<file path="src/rtl/csa_pkg.sv">
// Shared types and helpers for the pipelined carry-select adder/subtractor.
// The saturation helpers are only referenced when CSA_SAT_EN is defined.
package csa_pkg;

    // Conditional results of one 4-bit carry-select block
    typedef struct packed {
        logic [3:0] sum0;
        logic       c0;
        logic [3:0] sum1;
        logic       c1;
    } cond_res_t;

    function automatic logic [63:0] sat_max(input int width);
        return (64'd1 << (width - 1)) - 64'd1;
    endfunction

    function automatic logic [63:0] sat_min(input int width);
        return 64'd1 << (width - 1);
    endfunction

    function automatic logic ovf_of(input logic c_msb_in, input logic c_msb_out);
        return c_msb_in ^ c_msb_out;
    endfunction

endpackage

</file>
<file path="src/rtl/csa_blk_pre.sv">
// One carry-select block: both conditional sums and carries, for carry-in 0 and 1.
module csa_blk_pre
    import csa_pkg::*;
#(
    parameter int BLK = 4
) (
    input  logic [BLK-1:0] a,
    input  logic [BLK-1:0] b,
    output logic [BLK-1:0] sum0,
    output logic           c0,
    output logic [BLK-1:0] sum1,
    output logic           c1
);

    always_comb begin
        {c0, sum0} = {1'b0, a} + {1'b0, b};
        {c1, sum1} = {1'b0, a} + {1'b0, b} + {{BLK{1'b0}}, 1'b1};
    end

endmodule

</file>
<file path="src/rtl/csa_pipe_adder.sv">
// Two-stage pipelined carry-select adder/subtractor with valid/ready on both sides.
// Define CSA_SAT_EN to saturate the result to signed max/min on overflow.
module csa_pipe_adder
    import csa_pkg::*;
#(
    parameter int WIDTH = 16,
    parameter int BLK   = 4
) (
    input  logic             clk,
    input  logic             rst_n,
    input  logic             in_valid,
    output logic             in_ready,
    input  logic [WIDTH-1:0] a,
    input  logic [WIDTH-1:0] b,
    input  logic             cin,
    input  logic             sub,
    output logic             out_valid,
    input  logic             out_ready,
    output logic [WIDTH-1:0] sum,
    output logic             cout,
    output logic             ovf
);

    localparam int NBLK = WIDTH / BLK;

    logic [WIDTH-1:0]           b_eff;
    logic                       cin_eff;
    logic [NBLK-1:0][BLK-1:0]   pre_sum0;
    logic [NBLK-1:0][BLK-1:0]   pre_sum1;
    logic [NBLK-1:0]            pre_c0;
    logic [NBLK-1:0]            pre_c1;

    logic                       s1_valid;
    logic [NBLK-1:0][BLK-1:0]   s1_sum0;
    logic [NBLK-1:0][BLK-1:0]   s1_sum1;
    logic [NBLK-1:0]            s1_c0;
    logic [NBLK-1:0]            s1_c1;
    logic                       s1_cin;
    logic                       s1_a_msb;
    logic                       s1_b_msb;

    logic                       adv2;
    logic                       accept;
    logic [NBLK:0]              carry;
    logic [NBLK-1:0][BLK-1:0]   sel_sum;
    logic [WIDTH-1:0]           sum_wrap;
    logic [WIDTH-1:0]           sum_nxt;
    logic                       ovf_nxt;

    assign b_eff   = b ^ {WIDTH{sub}};
    assign cin_eff = sub | cin;

    assign adv2     = s1_valid && (!out_valid || out_ready);
    assign in_ready = !s1_valid || adv2;
    assign accept   = in_valid && in_ready;

    for (genvar k = 0; k < NBLK; k++) begin : g_blk
        csa_blk_pre #(.BLK(BLK)) u_pre (
            .a    (a[k*BLK +: BLK]),
            .b    (b_eff[k*BLK +: BLK]),
            .sum0 (pre_sum0[k]),
            .c0   (pre_c0[k]),
            .sum1 (pre_sum1[k]),
            .c1   (pre_c1[k])
        );
    end

    always_ff @(posedge clk or negedge rst_n) begin
        if (!rst_n) begin
            s1_valid <= 1'b0;
            s1_sum0  <= '0;
            s1_sum1  <= '0;
            s1_c0    <= '0;
            s1_c1    <= '0;
            s1_cin   <= 1'b0;
            s1_a_msb <= 1'b0;
            s1_b_msb <= 1'b0;
        end else if (accept) begin
            s1_valid <= 1'b1;
            s1_sum0  <= pre_sum0;
            s1_sum1  <= pre_sum1;
            s1_c0    <= pre_c0;
            s1_c1    <= pre_c1;
            s1_cin   <= cin_eff;
            s1_a_msb <= a[WIDTH-1];
            s1_b_msb <= b_eff[WIDTH-1];
        end else if (adv2) begin
            s1_valid <= 1'b0;
        end
    end

    // Carry ripples only through the per-block select muxes, starting from the real carry-in
    always_comb begin
        carry    = '0;
        sel_sum  = '0;
        carry[0] = s1_cin;
        for (int k = 0; k < NBLK; k++) begin
            sel_sum[k]   = carry[k] ? s1_sum1[k] : s1_sum0[k];
            carry[k+1]   = carry[k] ? s1_c1[k]   : s1_c0[k];
        end
        sum_wrap = sel_sum;
        // Carry into the MSB is recovered from the MSB block's sum bit and its operand bits
        ovf_nxt  = ovf_of(s1_a_msb ^ s1_b_msb ^ sum_wrap[WIDTH-1], carry[NBLK]);
    end

`ifdef CSA_SAT_EN
    localparam logic [63:0] SAT_MAX_W = sat_max(WIDTH);
    localparam logic [63:0] SAT_MIN_W = sat_min(WIDTH);

    // On overflow a clear carry-out means both operands were positive
    always_comb begin
        sum_nxt = sum_wrap;
        if (ovf_nxt) begin
            sum_nxt = carry[NBLK] ? SAT_MIN_W[WIDTH-1:0] : SAT_MAX_W[WIDTH-1:0];
        end
    end
`else
    assign sum_nxt = sum_wrap;
`endif

    always_ff @(posedge clk or negedge rst_n) begin
        if (!rst_n) begin
            out_valid <= 1'b0;
            sum       <= '0;
            cout      <= 1'b0;
            ovf       <= 1'b0;
        end else if (adv2) begin
            out_valid <= 1'b1;
            sum       <= sum_nxt;
            cout      <= carry[NBLK];
            ovf       <= ovf_nxt;
        end else if (out_ready) begin
            out_valid <= 1'b0;
        end
    end

endmodule

</file>
<file path="config.mk">
export PLATFORM = asap7
export DESIGN_NAME = csa_pipe_adder
export DESIGN_NICKNAME = d
export VERILOG_FILES = /design/src/rtl/csa_pkg.sv /design/src/rtl/csa_blk_pre.sv /design/src/rtl/csa_pipe_adder.sv
export SDC_FILE = /design/constraint.sdc
export NUM_CORES = 1
export LEC_CHECK = 0
export BUFFER_PORTS_ARGS = -buffer_cell BUFx2_ASAP7_75t_R
export CAP_MARGIN = 10
export CELL_PAD_IN_SITES_DETAIL_PLACEMENT = 2
export CELL_PAD_IN_SITES_GLOBAL_PLACEMENT = 2
export CORE_ASPECT_RATIO = 1.75
export CORE_MARGIN = 1.2
export CORE_UTILIZATION = 41
export CORNER = TC
export CTS_BUF_LIST = BUFx4_ASAP7_75t_R
export CTS_CLUSTER_DIAMETER = 20
export DETAILED_ROUTE_END_ITERATION = 12
export PLACE_DENSITY = 0.94
export RECOVER_POWER = 50
export SYNTH_ARGS = -nofsm -noshare
export SYNTH_HDL_FRONTEND = slang
export SYNTH_SLANG_ARGS = --single-unit
</file>
<file path="constraint.sdc">
# times in ps, capacitances in fF
create_clock -name clk -period 440 [get_ports clk]
set_clock_uncertainty 20 [all_clocks]
set_input_delay 0 -clock clk [delete_from_list [all_inputs] [get_ports clk]]
set_output_delay 0 -clock clk [all_outputs]
set_load 1 [all_outputs]
</file>
==> results of run 1 <==
==> worst register-to-register path, stage delays in order (launching register included) <==
cell and delay (ps):
DFFASRHQNx1 71, AND2x2 29, AO21x1 55, NAND2x1 66, AOI211x1 40, OR4x1 45
XNOR2x2 30, OA21x2 20
==> Yosys cell counts (all sizes together) <==
library cell / number
OR3: 9
MAJ: 5
AO21: 43
NOR2: 16
AND2: 23
OR4: 2
AO221: 4
OA21: 19
AOI211: 3
XNOR2: 20
TIEHI: 1
AOI21: 14
FA: 5
XOR2: 35
OA22: 4
OA211: 21
OAI22: 1
NAND2: 34
INV: 54
AND3: 17
OAI21: 6
AND4: 1
OR2: 4
DFFASRHQN: 63
AOI22: 1
BUF: 19
==> state kept, by name, indices dropped and copies added, names as in the netlist <==
signal,count
s1_sum0,16
s1_sum1,16
sum,16
s1_c0,4
s1_c1,4
cout,1
out_valid,1
ovf,1
s1_a_msb,1
s1_b_msb,1
s1_cin,1
s1_valid,1
==> power breakdown <==
| group | internal (mW) | total [mW] | switching (mW) | leakage [nW] |
|---|---|---|---|---|
| registers | 0.221 | 0.252 | 0.0304 | 11.4 |
| logic | 0.155 | 0.294 | 0.139 | 34.8 |
| clock network | 0.0429 | 0.102 | 0.0592 | 1.40 |
==> path summary, 6_finish.rpt <==
path                       cells past startpoint                    from  slack, ps                endpoint
max                                            7      s1_cin$_DFFE_PN0P_         46         ovf$_DFFE_PN0P_
min                                            4                    a[7]          2  s1_sum0[7]$_DFFE_PN0P_
max reg2reg                                    7      s1_cin$_DFFE_PN0P_         46         ovf$_DFFE_PN0P_
min reg2reg                                    1  s1_sum0[0]$_DFFE_PN0P_         38  s1_sum0[0]$_DFFE_PN0P_
max in group asynchronous                      6                   rst_n        349  s1_sum0[4]$_DFFE_PN0P_
min in group asynchronous                      5                   rst_n          4     sum[15]$_DFFE_PN0P_
==> stage by stage <==
stage / power (mW) / hold slack (ps)
6_report: 0.6483 / 1.819
5_1_grt: 0.6715 / 0.1323
4_1_cts: 0.6415 / 0.1211
3_5_place_dp: 0.5347 / -2.170
3_3_place_gp: 0.5255 / -3.134
2_1_floorplan: 0.4777 / -41.16
==> final cells by class <==
cell class	instances	area share, %
Tie cell	63	3.709
Sequential cell	63	32.14
Clock buffer	10	1.374
Clock inverter	4	0.3140
Timing Repair Buffer	113	11.28
Tap cell	116	4.553
Inverter	54	3.179
Multi-Input combinational cell	287	43.45
==> cells in the final DEF, fill, tap and decap left out <==
cell / count
OR3x1: 9
DFFASRHQNx1: 63
AOI21x1: 14
OA211x2: 21
BUFx3: 5
OA21x2: 19
OAI22x1: 1
AOI211x1: 3
MAJx2: 5
NAND2x1: 34
FAx1: 5
AOI22x1: 1
BUFx6f: 1
AND2x2: 23
AO21x1: 43
OAI21x1: 6
BUFx4: 10
OR4x1: 2
TIEHIx1: 63
NOR2x1: 16
AND3x1: 17
BUFx2: 107
XNOR2x2: 20
AND4x1: 1
AO221x1: 4
OA22x2: 4
INVx1: 54
XOR2x2: 35
OR2x2: 4
INVx2: 4
==> repair_timing <==
item / CTS / global route
gates resized for setup: 0 / 0
endpoints found under the hold margin: 74 / 0
hold buffers: 49 / 0
==> cells by family (layout without fill, tap and decap cells) <==
kind of cell / after synthesis / count (layout)
and+or+nand+nor: 106 / 106
buffers and inverters: 73 / 181
DFF: 63 / 63
AOI/OAI and AO/OA: 116 / 116
adders and majority gates: 10 / 10
other: 1 / 63
xor gates and xnor gates: 55 / 55
==> per-layer routing <==
layer | wire (microns) | global-route usage (%) | vias to the layer above
M1 | - | - | 1653
M2 | 484 | 15.68 | 2493
M3 | 897 | 21.55 | 194
M4 | 70 | 1.919 | 35
M5 | 45 | 2.740 | 0
M6 | 0 | 0 | 0
M7 | 0 | 0 | -
==> impl_metrics.tcl, run 1 <==
set metrics [dict create \
    setup_violations 0 \
    place_congestion 0.5381 \
    cts_root_buf "BUFx4" \
    cp_max_fo 12 \
    numCtsBuffers 9 \
    grt_max_degree 36 \
    die_area_sq_um 212.5 \
    dp.cells 647 \
    layout-drive-gt1-share_pct 43.43 \
    core-area_sq_um 142.1 \
    die_h_microns 18.41 \
    tritoncts "done" \
    yosys_warnings 1 \
    setup.worst_path.class "flop to flop" \
    dr_total_vias 4375 \
    num-nets-final 634 \
    final_cells 710 \
    post-place-ws_ps 61.04 \
    critPathBufInv 0 \
    worst_ep_arrival_time_ps 419 \
    gr-total-overflow 0 \
    cts_sinks 63 \
    synth_comb_area_leader "compound AO/OA/AOI/OAI gates" \
    syn_area_sq_um 60.04 \
    clockBufferDepth 2 \
    avgViaCountPerCell 6.162 \
    power_density_mw_per_mm2 8725 \
    path_clk_slew_ps 21 \
    grt_pass1_wl_microns 2382 \
    ys_ff_latch 63 \
    ys_types 28 \
    ir_worst_vdd_v 0.002026 \
    critPathTopFamily "simple AND/OR/NAND/NOR gates" \
    syn_inst 424 \
    period_minus_slack_ps 394.1 \
    worstPathRequired_ps 464 \
    clkLatencyLatePin_ps 63 \
    synthAdderAreaFrac_pct 2.793 \
    rows 58 \
    critPathMaxStageDelay_ps 71 \
    drt-wirelength-per-cell_microns 2.108 \
    netlist.area_leader.share_pct 39.78 \
    synth_xor_area_share_pct 14.69 \
    syn_area_per_cell_sq_um 0.1416 \
    numPortBuffers 57 \
    hp-class "primary input to flop" \
    postCtsSetupBuffers 0 \
    p_leak_nw 47.54 \
    crit_chain "AND2x2 -> AO21x1 -> NAND2x1 -> AOI211x1 -> OR4x1 -> XNOR2x2 -> OA21x2" \
    stdcell_area_sq_um 74.30 \
    rsz0062_at_grt "no" \
    synth_top_area_cell "DFFASRHQNx1" \
    cp-end-kind "flop" \
    tns_ps 0 \
    status "finished, final reports clean" \
    layout_setup_ws_ps 45.92 \
    ctsHtreeMaxLevel 3 \
    yosys.area_share.simple_pct 15.52 \
    initial_utilization_pct 42.26 \
    crit_path_top_delay_cell "DFFASRHQNx1" \
    slew_headroom_pct 50.48 \
    syn2layout_area_growth_pct 23.75 \
    firstDrtPassIters 3 \
    synth_compound_area_share_pct 20.76 \
    drv_slew 0 \
    wl_microns 1497 \
    fin_crit_sh_pct 89.56 \
    antenna_cells 0 \
    register_area_sq_um 23.88 \
    dp_hpwl_microns 993.1 \
    drtAntennaViolNets 0 \
    drv_cap 0 \
    fin_util_pct 52.30 \
    synthTopCellsByArea "DFFASRHQNx1 40%, XOR2x2 9.3%, AO21x1 6.3%" \
    start_kind "flop" \
    fillers 963 \
    ioPinCount 58 \
    grt_use_total_pct 8.768 \
    grt_pass1_vias 4535 \
    worst_pin_slew_ps 158.4 \
    hold_viol_final 0 \
    dr.first_iter.drc_count 76 \
    dpl_cell_area_sq_um 69.49 \
    die_w_microns 11.55 \
    clock.fmax_mhz 2538 \
    multi_input_area_sq_um 32.28 \
    seq_area_frac_synth_pct 39.78 \
    drc_errors 0 \
]
No activity file was read; power rests on OpenSTA's default activity.
==> run 2: changes to the inputs <==
Settings changed: BUFFER_PORTS_ARGS -buffer_cell BUFx2_ASAP7_75t_R to not set, CORE_UTILIZATION 41 to 44, DONT_BUFFER_PORTS set to 1.
==> run 2 against run 1 <==
  * Critical path depth rose by 2
  * Core utilization grew 3.9 points
  * Largest power group unchanged
  * Register-to-register slack got worse by 13 ps
  * Largest cell class unchanged
  * Clock power is 6% higher
  * Final cell count down 0.14%
  * Count of clock-buffer cells in the layout unchanged
  * Sequential share of layout area hardly changed
==> impl_metrics.tcl, run 2 (same netlist as run 1, synthesis figures left out) <==
set metrics [dict create \
    status "finished, final reports clean" \
    syn2layout_area_growth_pct 23.90 \
    avgViaCountPerCell 6.440 \
    wl_microns 1742 \
    cts_sinks 63 \
    layout-drive-gt1-share_pct 43.72 \
    critPathMaxStageDelay_ps 78 \
    slew_headroom_pct 5.906 \
    path_clk_slew_ps 21 \
    hold_viol_final 0 \
    critPathTopFamily "buffers and inverters" \
    final_cell_mix "109 x BUFx2, 63 x DFFASRHQNx1, 63 x TIEHIx1, 54 x INVx1, 43 x AO21x1" \
    worst_pin_slew_ps 301.1 \
    place_congestion 0.5332 \
    numPortBuffers 0 \
    dr_total_vias 4566 \
    cp-end-kind "flop" \
    numCtsBuffers 9 \
    cts_root_buf "BUFx4" \
    drc_errors 0 \
    die_w_microns 11.23 \
    p_leak_nw 48.10 \
    antenna_cells 0 \
    die_h_microns 17.85 \
    postCtsSetupBuffers 0 \
    critPathBufInv 5 \
    power_density_mw_per_mm2 8855 \
    rsz0062_at_grt "no" \
    grt_pass1_wl_microns 2657 \
    cts_hold_repair.buffers 108 \
    grt_use_total_pct 10.74 \
    drv_slew 0 \
    period_minus_slack_ps 407.4 \
    grt_max_degree 64 \
    crit_chain "OR3x1 -> BUFx3 -> AND2x2 -> OA211x2 -> BUFx2 -> BUFx2 -> BUFx2 -> AOI22x1 -> BUFx2" \
    ioPinCount 58 \
    worst_ep_arrival_time_ps 434 \
    clockBufferDepth 2 \
    dpl_cell_area_sq_um 64.95 \
    num-nets-final 635 \
    drtAntennaViolNets 0 \
    fin_crit_sh_pct 92.60 \
    gr-total-overflow 0 \
    worstPathRequired_ps 467 \
    hp-class "primary input to flop" \
    ir_worst_vdd_v 0.001965 \
    top_regs "s1_sum0 x16, s1_sum1 x16, sum x16" \
    cp_max_fo 23 \
    rows 56 \
    clock.fmax_mhz 2454 \
    worst_path_most_repeated_cell "BUFx2" \
    setup_violations 0 \
    clkLatencyLatePin_ps 63 \
    firstDrtPassIters 3 \
    ctsHtreeMaxLevel 3 \
    crit_path_top_delay_cell "DFFASRHQNx1" \
    setup.worst_path.class "flop to flop" \
    tns_ps 0 \
    dr.first_iter.drc_count 106 \
    layout_commonest_cell "BUFx2" \
    initial_utilization_pct 45.39 \
    tritoncts "done" \
    die_area_sq_um 200.5 \
    core-area_sq_um 132.3 \
    drv_cap 0 \
    drt-wirelength-per-cell_microns 2.457 \
    start_kind "flop" \
    stdcell_area_sq_um 74.39 \
    grt_pass1_vias 4722 \
    dp_hpwl_microns 922.9 \
]
==> run 2: through the flow <==
step / util, % / cells / total power, mW / hold WS (ps) / setup WS [ps]
3_3_place_gp: 49.11 / 583 / 0.4911 / -39.39 / 72.06
5_1_grt: 56.24 / 709 / 0.6816 / 0.6420 / 24.56
6_report: 56.24 / 709 / 0.6587 / 1.363 / 32.55
4_1_cts: 56.26 / 707 / 0.6430 / 0.03098 / 42.91
3_5_place_dp: 49.11 / 583 / 0.4992 / -39.29 / 60.44
2_1_floorplan: - / 486 / 0.4777 / -41.16 / 90.30
==> run 2: worst reg2reg max path, stage by stage (launching register included) <==
cell and delay (ps):
DFFASRHQNx1 78, OR3x1 39, BUFx3 31, AND2x2 62
OA211x2 65, BUFx2 20, BUFx2 20, BUFx2 21
AOI22x1 13, BUFx2 23
==> run 2: cell type report <==
cell class / instances / area (sq um)
clock buffer: 10 / 1.021
clock inverter: 6 / 0.3645
fill: 929 / 57.88
inverter: 54 / 2.362
multi-input combinational: 287 / 32.28
sequential: 63 / 23.88
tap: 112 / 3.266
tie: 63 / 2.756
timing repair buffer: 114 / 8.456
==> run 2: final timing paths <==
| check | start | to | slack (ps) | depth (start not counted) |
|---|---|---|---|---|
| worst min-delay path | a[0] | s1_sum0[0]$_DFFE_PN0P_ | 1 | 6 |
| min in group asynchronous | rst_n | s1_b_msb$_DFFE_PN0P_ | 60 | 7 |
| worst min register to register | s1_sum0[0]$_DFFE_PN0P_ | s1_sum0[0]$_DFFE_PN0P_ | 40 | 1 |
| max in group asynchronous | rst_n | s1_sum1[4]$_DFFE_PN0P_ | 263 | 7 |
| worst max register to register | s1_valid$_DFFE_PN0P_ | s1_c1[3]$_DFFE_PN0P_ | 33 | 9 |
| worst max-delay path | s1_valid$_DFFE_PN0P_ | s1_c1[3]$_DFFE_PN0P_ | 33 | 9 |
==> run 2: per-layer routing <==
metal / up-vias / wire length [microns] / GRT usage [%]
M7: - / 0 / 0
M6: 0 / 0 / 0
M5: 0 / 58 / 3.255
M4: 40 / 116 / 2.734
M3: 224 / 992 / 25.11
M2: 2645 / 575 / 20.45
M1: 1657 / - / -
==> run 2: where the power goes <==
group	internal [mW]	switching (mW)	leakage, nW
sequential	0.221	0.0313	11.4
clock	0.0443	0.0635	1.53
combinational	0.155	0.143	35.2
==> run 3: changes to the inputs <==
Settings changed: PLACE_DENSITY 0.94 to not set, PLACE_DENSITY_LB_ADDON set to 0.05, SYNTH_HIERARCHICAL set to 1, SYNTH_MINIMUM_KEEP_SIZE set to 0.
==> run 3 against run 2 <==
  * Final area decreased by 6.6%
  * Die area decreased by 6.7%
  * Non-clock buffer count unchanged
  * Critical path depth is 2 lower
  * Via count down 13%
  * Area after synthesis fell by 8.0%
  * Critical path type unchanged
  * Highest routed layer unchanged
==> impl_metrics.tcl, run 3 <==
set metrics [dict create \
    seq_area_frac_synth_pct 43.25 \
    grt_pass1_wl_microns 2242 \
    cp_max_fo 15 \
    synth.most_common_cell "INVx1" \
    slew_headroom_pct 11.28 \
    clkLatencyLatePin_ps 61 \
    fin_crit_sh_pct 82.02 \
    gr-total-overflow 0 \
    dr_total_vias 3989 \
    drtAntennaViolNets 0 \
    dr.first_iter.drc_count 87 \
    numPortBuffers 0 \
    status "finished, final reports clean" \
    cts_sinks 63 \
    ctsHtreeMaxLevel 3 \
    firstDrtPassIters 4 \
    layout_commonest_cell "BUFx2" \
    worst_ep_arrival_time_ps 386 \
    start_kind "flop" \
    drv_cap 0 \
    final_cell_mix "110 x BUFx2, 64 x INVx1, 63 x DFFASRHQNx1, 63 x TIEHIx1, 57 x AO21x1" \
    tns_ps 0 \
    synthTopCellsByArea "DFFASRHQNx1 43%, AO21x1 9.0%, XOR2x2 8.4%" \
    path_clk_slew_ps 21 \
    layout_setup_ws_ps 79.11 \
    ioPinCount 58 \
    clock.fmax_mhz 2771 \
    grt_pass1_vias 4156 \
    wl_microns 1386 \
    syn_area_per_cell_sq_um 0.1423 \
    cp-end-kind "flop" \
    setup_violations 0 \
    top_regs "s1_sum0 x16, s1_sum1 x16, sum x16" \
    die_area_sq_um 187.1 \
    grt_use_total_pct 9.389 \
    power_density_mw_per_mm2 9269 \
    rsz0062_at_grt "no" \
    num-nets-final 603 \
    die_w_microns 10.87 \
    drc_errors 0 \
    post-place-ws_ps 93.18 \
    final_cells 670 \
    ys_ff_latch 63 \
    syn2layout_area_growth_pct 25.85 \
    synthArstFlopShare_pct 100.0 \
    die_h_microns 17.22 \
    ys_types 25 \
    p_leak_nw 42.73 \
    yosys_warnings 36 \
    layout-drive-gt1-share_pct 39.32 \
    worstPathRequired_ps 465 \
    hp-class "primary input to flop" \
    avgViaCountPerCell 5.954 \
    setup.worst_path.class "flop to flop" \
    drv_slew 0 \
    syn_inst 388 \
    hold_viol_final 0 \
    place_congestion 0.5325 \
    postCtsSetupBuffers 0 \
    worst_pin_slew_ps 283.9 \
    synth_top_area_cell "DFFASRHQNx1" \
    core-area_sq_um 122.8 \
    rows 54 \
    synth_ff_type "DFFASRHQNx1" \
    p_total_mw 0.6441 \
    drt-wirelength-per-cell_microns 2.069 \
    fin_util_pct 56.58 \
    dp_hpwl_microns 824.2 \
    yosys-top-cells-count "64 x INVx1, 63 x DFFASRHQNx1, 57 x AO21x1" \
    ir_worst_vdd_v 0.001897 \
    syn_area_sq_um 55.21 \
    dp.cells 543 \
    initial_utilization_pct 44.95 \
    clockBufferDepth 2 \
    r2r_start "s1_valid$_DFFE_PN0P_" \
    hp-start "b[12]" \
    cts_root_buf "BUFx4" \
    numCtsBuffers 9 \
    antenna_cells 0 \
    critPathLaunch "s1_valid$_DFFE_PN0P_" \
    period_minus_slack_ps 360.9 \
    tritoncts "done" \
    grt_max_degree 64 \
    netlist.area_leader.share_pct 43.25 \
]
run 3: kinds of logic (layout without fill, tap and decap cells):
group / count (synthesis) / after routing / synth area share [%]
and+or+nand+nor: 88 / 88 / 14.26
adders and majority gates: 16 / 16 / 4.859
AOI/OAI and AO/OA: 90 / 90 / 15.63
buffers and inverters: 82 / 194 / 7.737
DFF: 63 / 63 / 43.25
xor gates and xnor gates: 48 / 48 / 14.18
other: 1 / 63 / 0.07922
run 3: critical path, stage by stage (launching register included):
cell and delay, ps:
DFFASRHQNx1 76, OR3x1 62, NAND2x1 77, OR3x1 34, BUFx2 18, BUFx2 16
OA21x2 21, BUFx2 18
run 3: timing repair:
| item | CTS | global route |
|---|---|---|
| hold endpoints to repair | 126 | 0 |
| hold buffers | 111 | 0 |
| endpoints found under the setup margin | 0 | 0 |
run 3: worst paths after layout:
| kind | to | slack, ps | cells past startpoint |
|---|---|---|---|
| worst max-delay path | s1_cin$_DFFE_PN0P_ | 79 | 7 |
| worst min-delay path | s1_sum1[12]$_DFFE_PN0P_ | 5 | 5 |
| worst max register to register | s1_cin$_DFFE_PN0P_ | 79 | 7 |
| worst min register to register | ovf$_DFFE_PN0P_ | 50 | 2 |
| max in group asynchronous | s1_c1[1]$_DFFE_PN0P_ | 281 | 6 |
| min in group asynchronous | out_valid$_DFFE_PN0P_ | 53 | 6 |
run 3: layer usage:
| metal | part of all wire [%] | GRT usage [%] | routed length (microns) | up-vias |
|---|---|---|---|---|
| M6 | 0 | 0 | 0 | 0 |
| M2 | 34 | 18.47 | 477 | 2305 |
| M4 | 7.5 | 2.710 | 104 | 32 |
| M7 | 0 | 0 | 0 | - |
| M3 | 56 | 21.60 | 770 | 191 |
| M1 | - | - | - | 1461 |
| M5 | 2.3 | 2.421 | 32 | 0 |
run 3: cell type report:
cell class | count | area, sq um
flip-flops and latches | 63 | 23.88
multi-input cells | 242 | 27.02
clock inverters | 5 | 0.3208
clock buffers | 11 | 1.123
well taps | 108 | 3.149
inverters | 64 | 2.799
repair buffers | 114 | 8.442
tie cells | 63 | 2.756
fillers | 883 | 53.33
run 3: where the power goes:
| part | switching [mW] | total, mW | internal (mW) |
|---|---|---|---|
| clock | 0.0609 | 0.109 | 0.0479 |
| sequential | 0.0321 | 0.251 | 0.219 |
| combinational | 0.133 | 0.284 | 0.151 |
| total | 0.226 | 0.644 | 0.418 |
run 3: stage by stage:
| step | hold WS, ps | area, sq um |
|---|---|---|
| after floorplan | -41.16 | 57.93 |
| after global placement | -39.99 | 59.92 |
| after detailed placement | -39.83 | 59.92 |
| after CTS | 1.907 | 69.66 |
| after global routing | 2.367 | 69.49 |
| final | 4.839 | 69.49 |
